--- config.mk ---
export PLATFORM = asap7
export DESIGN_NAME = updown_counter_param
export DESIGN_NICKNAME = d
export VERILOG_FILES = /design/src/rtl/ctr_pkg.sv /design/src/rtl/ctr_next_calc.sv /design/src/rtl/updown_counter_param.sv
export SDC_FILE = /design/constraint.sdc
export NUM_CORES = 1
export LEC_CHECK = 0
export BUFFER_PORTS_ARGS = -buffer_cell BUFx2_ASAP7_75t_R
export CAP_MARGIN = 20
export CORE_MARGIN = 3
export CORE_UTILIZATION = 56
export CORNER = TC
export DETAILED_ROUTE_END_ITERATION = 8
export PLACE_DENSITY = 0.82
export SLEW_MARGIN = 20
export SYNTH_ARGS = -nofsm -noshare
export SYNTH_HDL_FRONTEND = slang
export SYNTH_HIERARCHICAL = 1
export SYNTH_MINIMUM_KEEP_SIZE = 0
export SYNTH_SLANG_ARGS = --single-unit
--- constraint.sdc ---
# times in ps, capacitances in fF
create_clock -name clk -period 890 [get_ports clk]
set_clock_uncertainty 20 [all_clocks]
set_input_delay 178 -clock clk [delete_from_list [all_inputs] [get_ports clk]]
set_output_delay 178 -clock clk [all_outputs]
set_load 1 [all_outputs]
--- src/rtl/ctr_pkg.sv ---
// Shared types and constants for the parametrised up/down counter.
package ctr_pkg;

    // Counter FSM states.
    typedef enum logic {
        ST_COUNT = 1'b0,
        ST_ERROR = 1'b1
    } ctr_state_e;

    // Bound behaviour selectors for the WRAP parameter.
    localparam int MODE_SAT  = 0;
    localparam int MODE_WRAP = 1;

    // Even parity of a 6-bit load word, kept for integrity extensions.
    function automatic logic parity6(input logic [5:0] v);
        return ^v;
    endfunction

endpackage

--- src/rtl/ctr_next_calc.sv ---
// Combinational next-count and terminal-count detection for COUNT state.
// Arithmetic is carried in WIDTH+1 bits so bound crossings are never lost
// to truncation; a single correction suffices because step <= MAX_VAL.
module ctr_next_calc
    import ctr_pkg::*;
#(
    parameter int WIDTH   = 4,
    parameter int MAX_VAL = 12,
    parameter int STEP_W  = 2,
    parameter int WRAP    = MODE_SAT
) (
    input  logic [WIDTH-1:0]  i_cur,
    input  logic [STEP_W-1:0] i_step,
    input  logic              i_dir,
    output logic [WIDTH-1:0]  o_nxt,
    output logic              o_hit
);

    localparam logic [WIDTH:0] LP_MAX = (WIDTH+1)'(MAX_VAL);
    localparam logic [WIDTH:0] LP_MOD = (WIDTH+1)'(MAX_VAL + 1);

    logic [WIDTH:0] w_cur_ext;
    logic [WIDTH:0] w_step_ext;
    logic [WIDTH:0] w_sum;
    logic           w_step_nz;

    assign w_cur_ext  = {1'b0, i_cur};
    assign w_step_ext = (WIDTH+1)'(i_step);
    assign w_sum      = w_cur_ext + w_step_ext;
    assign w_step_nz  = (i_step != {STEP_W{1'b0}});

    // Select next value and bound-hit flag for the requested direction.
    always_comb begin
        o_nxt = i_cur;
        o_hit = 1'b0;
        if (i_dir) begin
            if (w_sum > LP_MAX) begin
                o_hit = 1'b1;
                if (WRAP == MODE_WRAP) begin
                    o_nxt = WIDTH'(w_sum - LP_MOD);
                end else begin
                    o_nxt = WIDTH'(LP_MAX);
                end
            end else begin
                o_nxt = WIDTH'(w_sum);
                o_hit = (w_sum == LP_MAX) && w_step_nz;
            end
        end else begin
            if (w_step_ext > w_cur_ext) begin
                o_hit = 1'b1;
                if (WRAP == MODE_WRAP) begin
                    o_nxt = WIDTH'((w_cur_ext + LP_MOD) - w_step_ext);
                end else begin
                    o_nxt = {WIDTH{1'b0}};
                end
            end else begin
                o_nxt = WIDTH'(w_cur_ext - w_step_ext);
                o_hit = (w_step_ext == w_cur_ext) && w_step_nz;
            end
        end
    end

endmodule

--- src/rtl/updown_counter_param.sv ---
// Parametrised up/down counter with programmable step, saturate or wrap
// at the bounds, range-checked parallel load with an explicit error state,
// and a registered terminal-count pulse.
module updown_counter_param
    import ctr_pkg::*;
#(
    parameter int WIDTH   = 4,
    parameter int MAX_VAL = 12,
    parameter int STEP_W  = 2,
    parameter int WRAP    = MODE_SAT
) (
    input  logic              clk,
    input  logic              rst,
    input  logic              en,
    input  logic              dir,
    input  logic              load,
    input  logic [STEP_W-1:0] step,
    input  logic [WIDTH+1:0]  data,
    output logic [WIDTH-1:0]  out,
    output logic              err,
    output logic              tc
);

    localparam logic [WIDTH-1:0] ERR_VAL      = {WIDTH{1'b1}};
    localparam logic [WIDTH+1:0] LP_MAX_DATA  = (WIDTH+2)'(MAX_VAL);

    // ERR_VAL must stay outside the counting range, and a step must never
    // need more than one modulo correction.
    if (MAX_VAL >= (2**WIDTH) - 1) begin : g_bad_max
        $error("updown_counter_param: MAX_VAL must be below 2**WIDTH-1");
    end
    if ((2**STEP_W) - 1 > MAX_VAL) begin : g_bad_step
        $error("updown_counter_param: 2**STEP_W-1 must not exceed MAX_VAL");
    end

    ctr_state_e       r_state;
    ctr_state_e       w_state_nxt;
    logic [WIDTH-1:0] r_out;
    logic [WIDTH-1:0] w_out_nxt;
    logic             r_err;
    logic             w_err_nxt;
    logic             r_tc;
    logic             w_tc_nxt;

    logic [WIDTH-1:0] w_calc_nxt;
    logic             w_calc_hit;
    logic             w_load_ok;

    assign w_load_ok = (data <= LP_MAX_DATA);

    ctr_next_calc #(
        .WIDTH   (WIDTH),
        .MAX_VAL (MAX_VAL),
        .STEP_W  (STEP_W),
        .WRAP    (WRAP)
    ) u_next_calc (
        .i_cur  (r_out),
        .i_step (step),
        .i_dir  (dir),
        .o_nxt  (w_calc_nxt),
        .o_hit  (w_calc_hit)
    );

    // Next state and outputs: hold on !en, then load, then count.
    always_comb begin
        w_state_nxt = r_state;
        w_out_nxt   = r_out;
        w_err_nxt   = r_err;
        w_tc_nxt    = 1'b0;
        if (!en) begin
            w_state_nxt = r_state;
            w_out_nxt   = r_out;
            w_err_nxt   = r_err;
        end else if (load) begin
            if (w_load_ok) begin
                w_state_nxt = ST_COUNT;
                w_out_nxt   = data[WIDTH-1:0];
                w_err_nxt   = 1'b0;
            end else begin
                w_state_nxt = ST_ERROR;
                w_out_nxt   = ERR_VAL;
                w_err_nxt   = 1'b1;
            end
        end else begin
            case (r_state)
                ST_COUNT: begin
                    w_out_nxt = w_calc_nxt;
                    w_tc_nxt  = w_calc_hit;
                    w_err_nxt = 1'b0;
                end
                ST_ERROR: begin
                    w_out_nxt = ERR_VAL;
                    w_err_nxt = 1'b1;
                end
                default: begin
                    // Unknown encoding: park in the error state.
                    w_state_nxt = ST_ERROR;
                    w_out_nxt   = ERR_VAL;
                    w_err_nxt   = 1'b1;
                end
            endcase
        end
    end

    // State and output registers with asynchronous clear.
    always_ff @(posedge clk or posedge rst) begin
        if (rst) begin
            r_state <= ST_COUNT;
            r_out   <= {WIDTH{1'b0}};
            r_err   <= 1'b0;
            r_tc    <= 1'b0;
        end else begin
            r_state <= w_state_nxt;
            r_out   <= w_out_nxt;
            r_err   <= w_err_nxt;
            r_tc    <= w_tc_nxt;
        end
    end

    assign out = r_out;
    assign err = r_err;
    assign tc  = r_tc;

endmodule

==> metrics.md, run 1 <==
| Metric | Value |
|---|---|
| Clock input transition at the sequential cells of the worst setup and hold paths | `14 ps` |
| P_leak | `~7.5 nW` |
| CTS Root Buffer Type | `BUFx2_ASAP7_75t_R` |
| Count of unresolved DRC violations after routing | `0` |
| M2 wire length | `66 um` |
| Final-report max-slew violation count | `0` |
| Crit path required time | `around 900 ps` |
| Top library cells by usage in the layout, fill and taps aside | `22 x BUFx2_ASAP7_75t_R, 18 x INVx1_ASAP7_75t_R, 9 x NAND2x1_ASAP7_75t_R` |
| Critical path cell sequence | `BUFx2 -> INVx1 -> FAx1 -> OR4x1 -> OR4x1 -> AND3x2 -> AND4x1` |
| Maximum clock frequency | `roughly 2400 MHz` |
| Type of destination of the critical path | `flop` |
| Start of the worst register-to-register path | `out[1]` |
| Number of clock sinks | `7` |
| Seq pwr share | `0.323` |
| Maximum count of clock buffers along a single path | `2` |
| Mean cell area of the mapped netlist | `0.1220 um^2` |
| Detail Placement HPWL | `190.4 um` |
| Post-synth top flop | `DFFASRHQNx1_ASAP7_75t_R` |
| Cell variety after synth | `26` |
| Number of max-cap violations | `0` |
| Number of nets in the finished design | `approximately 120` |
| Kind of critical path | `in2reg` |
| Arrival @ worst endpoint | `between 400 and 500 ps` |
| Slew headroom | `0.6513` |
| Die height | `about 10 um` |
| GRT overflow | `0` |
| Buffers plus inverters on the worst setup path | `2` |
| Power density relative to cell area | `roughly 2400 mW/mm^2` |
| Internal power | `between 0.015 and 0.02 mW` |
| M4 Routed Length | `between 20 and 30 um` |
| Crit path max fanout | `5` |
| M3 Routed Length | `~96 um` |
| Num ports | `19` |
| Hold slack final | `approximately 50 ps` |
| Setup repair after global routing missed its margin | `no` |
| Final period demand of the worst path | `roughly 420 ps` |
| Number of cells in the finished layout apart from fillers | `130` |
| Number of DRC markers after the initial detailed-route iteration | `22` |
| Hold/Removal Path Class | `reg2reg` |
| Global-route wire length before repair | `~330 um` |
| Source-to-sink clock delay at the later pin of the worst-skew pair | `about 37 ps` |
| Pin count of the biggest net entering global routing | `9` |
| Number of global-route vias before repair | `748` |
| Chip width | `between 10 and 15 um` |
| Antenna-violating nets left | `0` |
| Total routed wirelength | `between 200 and 250 um` |
| Source of the worst hold timing path | `err` |
| CTS tree | `done` |
| Master of the slowest instance on the critical path | `FAx1_ASAP7_75t_R` |
| Cts repair resizes | `0` |
| Number of hold buffers added after cts | `0` |
| Area of the die | `~100 um^2` |
| Post-Syn Instances | `76` |
| Post-synthesis sequential area ratio | `0.2862` |
| Worst path top cell family by delay | `simple AND/OR/NAND/NOR gates` |
| Final number of hold-violating endpoints | `0` |
| Post-CTS setup buffer count | `0` |
| Share of layout cells above drive strength 1 | `0.3627` |
| # port buffers | `18` |
| Fraction of power consumed by combinational cells | `0.402` |
| Ratio of final minimum period to clock period | `0.4769` |
| Power spent charging and discharging nets | `between 0.009 and 0.01 mW` |
| Syn-to-layout area delta | `26.41%` |
| Core area | `roughly 15 um^2` |
| Leading cell type in the layout, fill and taps excluded | `BUFx2_ASAP7_75t_R` |
| Switching share of power | `0.3530` |
| Wirelength per Cell | `1.677 um` |
| Peak VDD IR | `between 0.0006 and 0.0007 V` |
| Fraction of registers with async set or reset after synthesis | `1.000` |
| Total of flip-flops plus latches after synthesis | `7` |
| Worst setup path startpoint | `step[1]` |
| Effective utilization at floorplan | `0.6139` |
| Dpl cells | `around 130` |
| Clock buffers created by TritonCTS | `3` |
| Vias after detailed routing | `767` |
| # setup viols final | `0` |
| Filler cell count in the final layout | `between 90 and 100` |
| Global-route usage over all layers | `0.02657` |
| H-tree depth reported by CTS | `1` |
| Most numerous cell on the critical path | `OR4x1_ASAP7_75t_R` |
| Crit-path max cell delay | `99 ps` |
| Number of vias per cell after detailed routing | `5.900` |
| Clock power frac | `0.275` |
| N_diodes | `0` |
| Result of the run | `finished, final reports clean` |
| First-pass DRT Iterations | `4` |
| Number of cell rows | `14` |
| Post-synthesis instance area | `a little over 9 um^2` |
| Yosys Warn Count | `33` |
| Setup Total Neg Slack | `0 ps` |
| Startpoint types | `input port` |
| Worst-margin pin slew | `111.6 ps` |
| RePlAce Congestion | `between 0.5 and 0.6` |
[cell type report]
cell class	count	area (um^2)	area share
flip-flops and latches	7	2.654	0.2264
inverters	18	0.7873	0.06716
repair buffers	18	1.312	0.1119
tie cells	7	0.3062	0.02612
multi-input cells	48	5.555	0.4739
well taps	28	0.8165	0.06965
clock buffers	4	0.2916	0.02488
[per-layer routing]
layer / track usage / share of wire / vias up
M1: - / - / 302
M2: 0.04611 / 0.30 / 380
M3: 0.04543 / 0.44 / 57
M4: 0.01962 / 0.12 / 24
M5: 0.02139 / 0.13 / 4
M6: 0 / 0 / 0
M7: 0 / 0 / -
[path summary, 6_finish.rpt]
path | to | slack (ps) | cells after the start
worst max-delay path | tc | 466 | 7
worst min-delay path | err | 50 | 2
worst max register to register | tc | 534 | 7
worst min register to register | err | 50 | 2
max in group asynchronous | err | 703 | 2
min in group asynchronous | out[1] | 131 | 2
[synth_stat cells, types with 2 or more instances]
library cell             count  area (um^2)
INVx1_ASAP7_75t_R           18       0.7873
NAND2x1_ASAP7_75t_R          9       0.7873
OR4x1_ASAP7_75t_R            8       0.8165
DFFASRHQNx1_ASAP7_75t_R      7        2.654
OA211x2_ASAP7_75t_R          4       0.4666
AO21x1_ASAP7_75t_R           3       0.2624
AO22x1_ASAP7_75t_R           3       0.3937
AND3x1_ASAP7_75t_R           2       0.1750
FAx1_ASAP7_75t_R             2       0.4082
OA21x2_ASAP7_75t_R           2       0.2041
OA31x2_ASAP7_75t_R           2       0.4374
OR4x2_ASAP7_75t_R            2       0.2333
[through the flow]
step | utilization | total power [mW] | cell area, um^2 | worst slack, ps
floorplan | - | 0.01797 | 9.535 | 465.9
global placement | 0.7568 | 0.02042 | 11.43 | 432.3
detailed placement | 0.7568 | 0.02056 | 11.43 | 428.1
CTS | 0.7761 | 0.02830 | 11.72 | 466.8
global route | 0.7761 | 0.02929 | 11.72 | 457.3
finish | 0.7761 | 0.02816 | 11.72 | 465.6
[kinds of logic (layout without fill, tap and decap cells)]
family,Yosys count,in the layout,share of synthesized area
other cells,1,7,0.004717
simple gates,26,26,0.2752
compound gates,18,18,0.2437
buf+inv,20,40,0.1101
flops,7,7,0.2862
fa+ha+maj,2,2,0.04403
xor+xnor,2,2,0.03616
[power groups by stage]
stage               Combinational (mW)  Sequential [mW]  Clock [mW]
floorplan                      0.00877          0.00920           0
global placement                0.0112          0.00926           0
detailed placement              0.0113          0.00927           0
CTS                             0.0113          0.00911     0.00784
global route                    0.0119          0.00914     0.00822
finish                          0.0113          0.00910     0.00773
[worst reg2reg max path, stage by stage, from the launching register on]
cell and delay, ps:
DFFASRHQNx1_ASAP7_75t_R 65, INVx1_ASAP7_75t_R 30, INVx1_ASAP7_75t_R 24, FAx1_ASAP7_75t_R 95
OR4x1_ASAP7_75t_R 41, OR4x1_ASAP7_75t_R 40, AND3x2_ASAP7_75t_R 20, AND4x1_ASAP7_75t_R 16
[state kept, by name, summed over array words and instances, names as in the netlist]
register / cells
err: 1
tc: 1
out: 4
r_state: 1
Power figures use the tool's default switching activity.
==> inputs of run 2 (changes only) <==
--- a/config.mk
+++ b/config.mk
@@ -8,10 +8,10 @@
 export BUFFER_PORTS_ARGS = -buffer_cell BUFx2_ASAP7_75t_R
 export CAP_MARGIN = 20
 export CORE_MARGIN = 3
-export CORE_UTILIZATION = 56
+export CORE_UTILIZATION = 52
 export CORNER = TC
 export DETAILED_ROUTE_END_ITERATION = 8
-export PLACE_DENSITY = 0.82
+export PLACE_DENSITY = 0.77
 export SLEW_MARGIN = 20
 export SYNTH_ARGS = -nofsm -noshare
 export SYNTH_HDL_FRONTEND = slang
==> constraint.sdc (replaced) <==
# times in ps, capacitances in fF
create_clock -name clk -period 420 [get_ports clk]
set_clock_uncertainty 20 [all_clocks]
set_input_delay 84 -clock clk [delete_from_list [all_inputs] [get_ports clk]]
set_output_delay 84 -clock clk [all_outputs]
set_load 1 [all_outputs]
==> run 2 against run 1 <==
Against the previous run: register-to-register slack got worse by 460 ps; worst setup slack got worse by 400 ps; combinational power up 110%; global-route usage about the same; first-iteration DRC count fell by 23%; clock power rose by 110%; sequential share of layout area is the same; critical path depth stayed put; worst hold slack worse by 12 ps; total power grew 110%; sequential power grew 110%; largest cell class unchanged; cell count did not move.
==> metrics.md, run 2 (same netlist as run 1, synthesis figures left out) <==
| Metric | Value |
|---|---|
| Result of the run | `finished, final reports clean` |
| Peak VDD IR | `approximately 0.0016 V` |
| Antenna-violating nets left | `0` |
| CTS Root Buffer Type | `BUFx2_ASAP7_75t_R` |
| Slew headroom | `0.6676` |
| Chip width | `a little over 10 um` |
| Syn-to-layout area delta | `26.41%` |
| P_leak | `around 7.5 nW` |
| Pin count of the biggest net entering global routing | `9` |
| Die height | `around 10 um` |
| Final-report max-slew violation count | `0` |
| Count of unresolved DRC violations after routing | `0` |
| CTS tree | `done` |
| Hold/Removal Path Class | `in2async` |
| Crit path required time | `432 ps` |
| # setup viols final | `0` |
| Number of cells in the finished layout apart from fillers | `between 100 and 150` |
| Post-route standard cell area excluding fillers | `around 12 um^2` |
| Number of vias per cell after detailed routing | `~6` |
| N_diodes | `0` |
| Final number of hold-violating endpoints | `0` |
| Slack of the worst reg-to-reg path | `between 70 and 80 ps` |
| Maximum count of clock buffers along a single path | `2` |
| RePlAce Congestion | `about 0.52` |
| Detail Placement HPWL | `roughly 180 um` |
| Vias after detailed routing | `approximately 800` |
| Cell area after placement | `11.43 um^2` |
| Total routed wirelength | `around 210 um` |
| Number of nets in the finished design | `118` |
| Number of cell rows | `14` |
| First-pass DRT Iterations | `4` |
| Global-route wire length before repair | `about 330 um` |
| GRT overflow | `0` |
| Num ports | `19` |
| Cts repair resizes | `0` |
| Maximum clock frequency | `between 2000 and 3000 MHz` |
| Clock buffers created by TritonCTS | `3` |
| Final Power | `just under 0.06 mW` |
| Setup repair after global routing missed its margin | `no` |
| Global-route usage over all layers | `0.02636` |
| Number of clock sinks | `7` |
| Arrival @ worst endpoint | `362 ps` |
| Leading cell type in the layout, fill and taps excluded | `BUFx2_ASAP7_75t_R` |
| Number of global-route vias before repair | `~740` |
| Type of destination of the critical path | `flop` |
| Number of DRC markers after the initial detailed-route iteration | `17` |
| Power density relative to cell area | `5073 mW/mm^2` |
| Share of layout cells above drive strength 1 | `0.3627` |
| Reg-to-reg critical path endpoint | `tc` |
| Flip-flop count of the largest register, all copies and words added | `4` |
| Dpl cells | `between 100 and 150` |
| Ratio of final minimum period to clock period | `0.8329` |
| Final period demand of the worst path | `349.8 ps` |
| Area of the die | `104.5 um^2` |
| Start of the worst register-to-register path | `out[1]` |
| Worst-margin pin slew | `roughly 110 ps` |
| Source-to-sink clock delay at the later pin of the worst-skew pair | `around 37 ps` |
| # port buffers | `18` |
| Top library cells by usage in the layout, fill and taps aside | `22 x BUFx2_ASAP7_75t_R, 18 x INVx1_ASAP7_75t_R, 9 x NAND2x1_ASAP7_75t_R` |
| Core area | `15.72 um^2` |
| Post-CTS setup buffer count | `0` |
| H-tree depth reported by CTS | `1` |
| Clock input transition at the sequential cells of the worst setup and hold paths | `approximately 14 ps` |
| Crit path max fanout | `5` |
| Wirelength per Cell | `about 1.6 um` |
| Effective utilization at floorplan | `0.5900` |
| Filler cell count in the final layout | `90` |
| Number of hold buffers added after cts | `0` |
| Kind of critical path | `reg2reg` |
| Hold slack final | `~37 ps` |
| Startpoint types | `flop` |
| Number of max-cap violations | `0` |
| R2r worst-path depth | `7` |
| Setup Total Neg Slack | `0 ps` |
-- run 2: cell counts in the layout (fill, tap and decap cells not counted) --
Identical to the previous run, type by type.
-- run 2: report_power, final --
part | total (mW) | leakage, nW | internal (mW) | switching (mW)
clock network | 0.0164 | 0.273 | 0.00955 | 0.00688
registers | 0.0193 | 1.31 | 0.0184 | 0.000877
logic | 0.0238 | 5.95 | 0.0106 | 0.0131
-- run 2: worst max-delay path by stage --
stage | startpoint | endpoint | slack [ps]
CTS | out[1] | tc | 70
global route | out[1] | tc | 55
floorplan | out[1] | out[0] | 86
finish | out[1] | tc | 70
global placement | step[1] | tc | 55
detailed placement | step[1] | tc | 56
-- run 2: metrics by stage --
step                utilization  worst slack [ps]
finish                   0.7458             70.16
global route             0.7458             55.08
CTS                      0.7458             70.13
detailed placement       0.7273             56.22
global placement         0.7273             54.85
floorplan                     -             86.20
-- run 2: metal layers --
| metal | wire, um | up-vias | global-route usage |
|---|---|---|---|
| M1 | - | 301 | - |
| M2 | 62 | 415 | 0.04429 |
| M3 | 92 | 53 | 0.04119 |
| M4 | 30 | 18 | 0.02174 |
| M5 | 25 | 0 | 0.02590 |
| M6 | 0 | 0 | 0 |
| M7 | 0 | - | 0 |
-- run 2: layout make-up --
class                      instances  area (um^2)  area share
tie                                7       0.3062     0.02612
tap                               28       0.8165     0.06965
clock buffer                       4       0.2916     0.02488
sequential                         7        2.654      0.2264
inverter                          18       0.7873     0.06716
multi-input combinational         48        5.555      0.4739
timing repair buffer              18        1.312      0.1119
-- run 2: worst max-delay path, stage by stage (launching register included) --
cell,delay [ps]
DFFASRHQNx1_ASAP7_75t_R,64
INVx1_ASAP7_75t_R,29
INVx1_ASAP7_75t_R,23
FAx1_ASAP7_75t_R,92
OR4x1_ASAP7_75t_R,41
OR4x1_ASAP7_75t_R,39
AND3x2_ASAP7_75t_R,20
AND4x1_ASAP7_75t_R,17
==> inputs of run 3 (changes only) <==
--- a/config.mk
+++ b/config.mk
@@ -8,10 +8,10 @@
 export BUFFER_PORTS_ARGS = -buffer_cell BUFx2_ASAP7_75t_R
 export CAP_MARGIN = 20
 export CORE_MARGIN = 3
-export CORE_UTILIZATION = 52
+export CORE_UTILIZATION = 47
 export CORNER = TC
 export DETAILED_ROUTE_END_ITERATION = 8
-export PLACE_DENSITY = 0.77
+export PLACE_DENSITY = 0.74
 export SLEW_MARGIN = 20
 export SYNTH_ARGS = -nofsm -noshare
 export SYNTH_HDL_FRONTEND = slang
==> constraint.sdc (replaced) <==
# times in ps, capacitances in fF
create_clock -name clk -period 300 [get_ports clk]
set_clock_uncertainty 20 [all_clocks]
set_input_delay 60 -clock clk [delete_from_list [all_inputs] [get_ports clk]]
set_output_delay 60 -clock clk [all_outputs]
set_load 1 [all_outputs]
==> run 3 against run 2 <==
Against the previous run: the run now ends with negative setup slack unresolved; first-iteration DRC count down 53%; global-route usage decreased by 0.052 points; cell count up 12%; register-to-register slack worse by 80 ps; design area rose by 11%; routed wire length increased by 9.0%; core utilization decreased by 1.0 points; clock-buffer cell count did not move; sequential power increased by 40%; clock power grew 45%; critical path type unchanged; largest power group unchanged; highest routed layer unchanged.
==> metrics.md, run 3 (same netlist as run 1, synthesis figures left out) <==
| Metric | Value |
|---|---|
| Global-route usage over all layers | `0.02584` |
| Clock buffers created by TritonCTS | `3` |
| Num ports | `19` |
| Utilization after layout | `0.7358` |
| Number of clock sinks | `7` |
| Detail Placement HPWL | `about 200 um` |
| Flip-flop count of the largest register, all copies and words added | `4` |
| Top library cells by usage in the layout, fill and taps aside | `22 x BUFx2_ASAP7_75t_R, 14 x INVx1_ASAP7_75t_R, 13 x BUFx3_ASAP7_75t_R` |
| CTS tree | `done` |
| P_leak | `about 9.5 nW` |
| Kind of critical path | `reg2reg` |
| Chip width | `10.44 um` |
| Violated checks | `negative setup slack` |
| H-tree depth reported by CTS | `1` |
| Peak VDD IR | `approximately 0.003 V` |
| Result of the run | `complete, but fails checks` |
| Antenna-violating nets left | `0` |
| Number of cell rows | `15` |
| Maximum clock frequency | `3224 MHz` |
| Setup Total Neg Slack | `-23.77 ps` |
| Final Power | `slightly above 0.09 mW` |
| Clock input transition at the sequential cells of the worst setup and hold paths | `15 ps` |
| Total routed wirelength | `between 200 and 250 um` |
| Area of the die | `around 110 um^2` |
| Vias after detailed routing | `about 830` |
| RePlAce Congestion | `just over 0.5` |
| Crit path max fanout | `5` |
| Placement-stage worst setup slack | `-16.12 ps` |
| Hold slack final | `between 10 and 15 ps` |
| Power density relative to cell area | `roughly 7000 mW/mm^2` |
| CTS Root Buffer Type | `BUFx2_ASAP7_75t_R` |
| Number of vias per cell after detailed routing | `~5.8` |
| Global-route wire length before repair | `between 300 and 400 um` |
| GRT overflow | `0` |
| Pin count of the biggest net entering global routing | `8` |
| Worst setup slack after layout | `-10.17 ps` |
| Crit-path max cell delay | `65 ps` |
| Wirelength per Cell | `about 1.6 um` |
| Effective utilization at floorplan | `0.5235` |
| Ratio of final minimum period to clock period | `1.034` |
| Dpl cells | `138` |
| Startpoint types | `flop` |
| Setup repair after global routing missed its margin | `yes` |
| Worst-margin pin slew | `between 50 and 60 ps` |
| Number of global-route vias before repair | `slightly above 800` |
| Number of cells in the finished layout apart from fillers | `~150` |
| Slew headroom | `0.8191` |
| Final period demand of the worst path | `approximately 310 ps` |
| Source-to-sink clock delay at the later pin of the worst-skew pair | `around 38 ps` |
| Critical path cell sequence | `INVx2 -> NAND2x2 -> FAx1 -> BUFx3 -> OAI21x1 -> AND3x1 -> AO21x1 -> OR4x1 -> OA211x2` |
| Number of DRC markers after the initial detailed-route iteration | `8` |
| First-pass DRT Iterations | `3` |
| Syn-to-layout area delta | `40.56%` |
| Maximum count of clock buffers along a single path | `2` |
| # port buffers | `18` |
| Filler cell count in the final layout | `112` |
| Master of the slowest instance on the critical path | `DFFASRHQNx1_ASAP7_75t_R` |
| Crit path required time | `about 310 ps` |
| Post-route standard cell area excluding fillers | `roughly 13 um^2` |
| Final number of hold-violating endpoints | `0` |
| Die height | `~10 um` |
| Core area | `between 15 and 20 um^2` |
| Count of unresolved DRC violations after routing | `0` |
| Hold/Removal Path Class | `in2async` |
| Arrival @ worst endpoint | `between 300 and 400 ps` |
| Share of layout cells above drive strength 1 | `0.4783` |
| # setup viols final | `4` |
| Number of nets in the finished design | `131` |
| Leading cell type in the layout, fill and taps excluded | `BUFx2_ASAP7_75t_R` |
| Cell area after placement | `around 12 um^2` |
| Final-report max-slew violation count | `0` |
| Type of destination of the critical path | `flop` |
| Number of max-cap violations | `0` |
| N_diodes | `0` |
-- run 3: changes by cell type in the layout (fill, tap and decap cells not counted), sizes merged --
cell / delta
BUF: +13
-- run 3: final timing paths --
path | startpoint | to | slack [ps] | depth (start not counted)
min in group clk | en | tc | 27 | 2
hold / removal | rst | out[2] | 11 | 2
hold reg to reg | r_state | tc | 47 | 1
setup reg to reg | out[0] | out[0] | -10 | 9
setup / recovery | out[0] | out[0] | -10 | 9
max in group asynchronous | rst | r_state | 233 | 2
-- run 3: power breakdown --
| part | leakage [nW] | internal, mW | switching, mW | total [mW] |
|---|---|---|---|---|
| Clock | 0.273 | 0.0134 | 0.0103 | 0.0237 |
| Combinational | 7.93 | 0.0204 | 0.0203 | 0.0408 |
| Sequential | 1.31 | 0.0257 | 0.00130 | 0.0270 |
| Total | 9.51 | 0.0596 | 0.0319 | 0.0915 |
-- run 3: worst max-delay path: cells and delay by family, from the launching register on --
family / cells / cell delay (ps)
AND/OR/NAND/NOR: 3 / 69
buffers and inverters: 2 / 54
AO/OA/AOI/OAI: 3 / 75
flip-flops: 1 / 65
adder cells (fa/ha/maj): 1 / 22
-- run 3: repair_timing --
item | in CTS | in global routing
setup buffers | 3 | 0
hold buffers | 0 | 0
resized for setup | 0 | 1
pin swaps | 2 | 5
setup endpoints to repair | 4 | 5
-- run 3: metal layers --
layer / vias up / routed length [um] / track usage
M1: 328 / - / -
M3: 49 / 99 / 0.04494
M7: - / 0 / 0
M2: 439 / 79 / 0.04640
M5: 0 / 29 / 0.02121
M6: 0 / 0 / 0
M4: 18 / 22 / 0.01597
-- run 3: area by class of cell --
type,instances,area (um^2),area share
inverter,18,0.8456,0.06488
timing repair buffer,31,2.449,0.1879
tie,7,0.3062,0.02349
multi-input combinational,48,5.613,0.4306
tap,30,0.8748,0.06711
sequential,7,2.654,0.2036
clock buffer,4,0.2916,0.02237
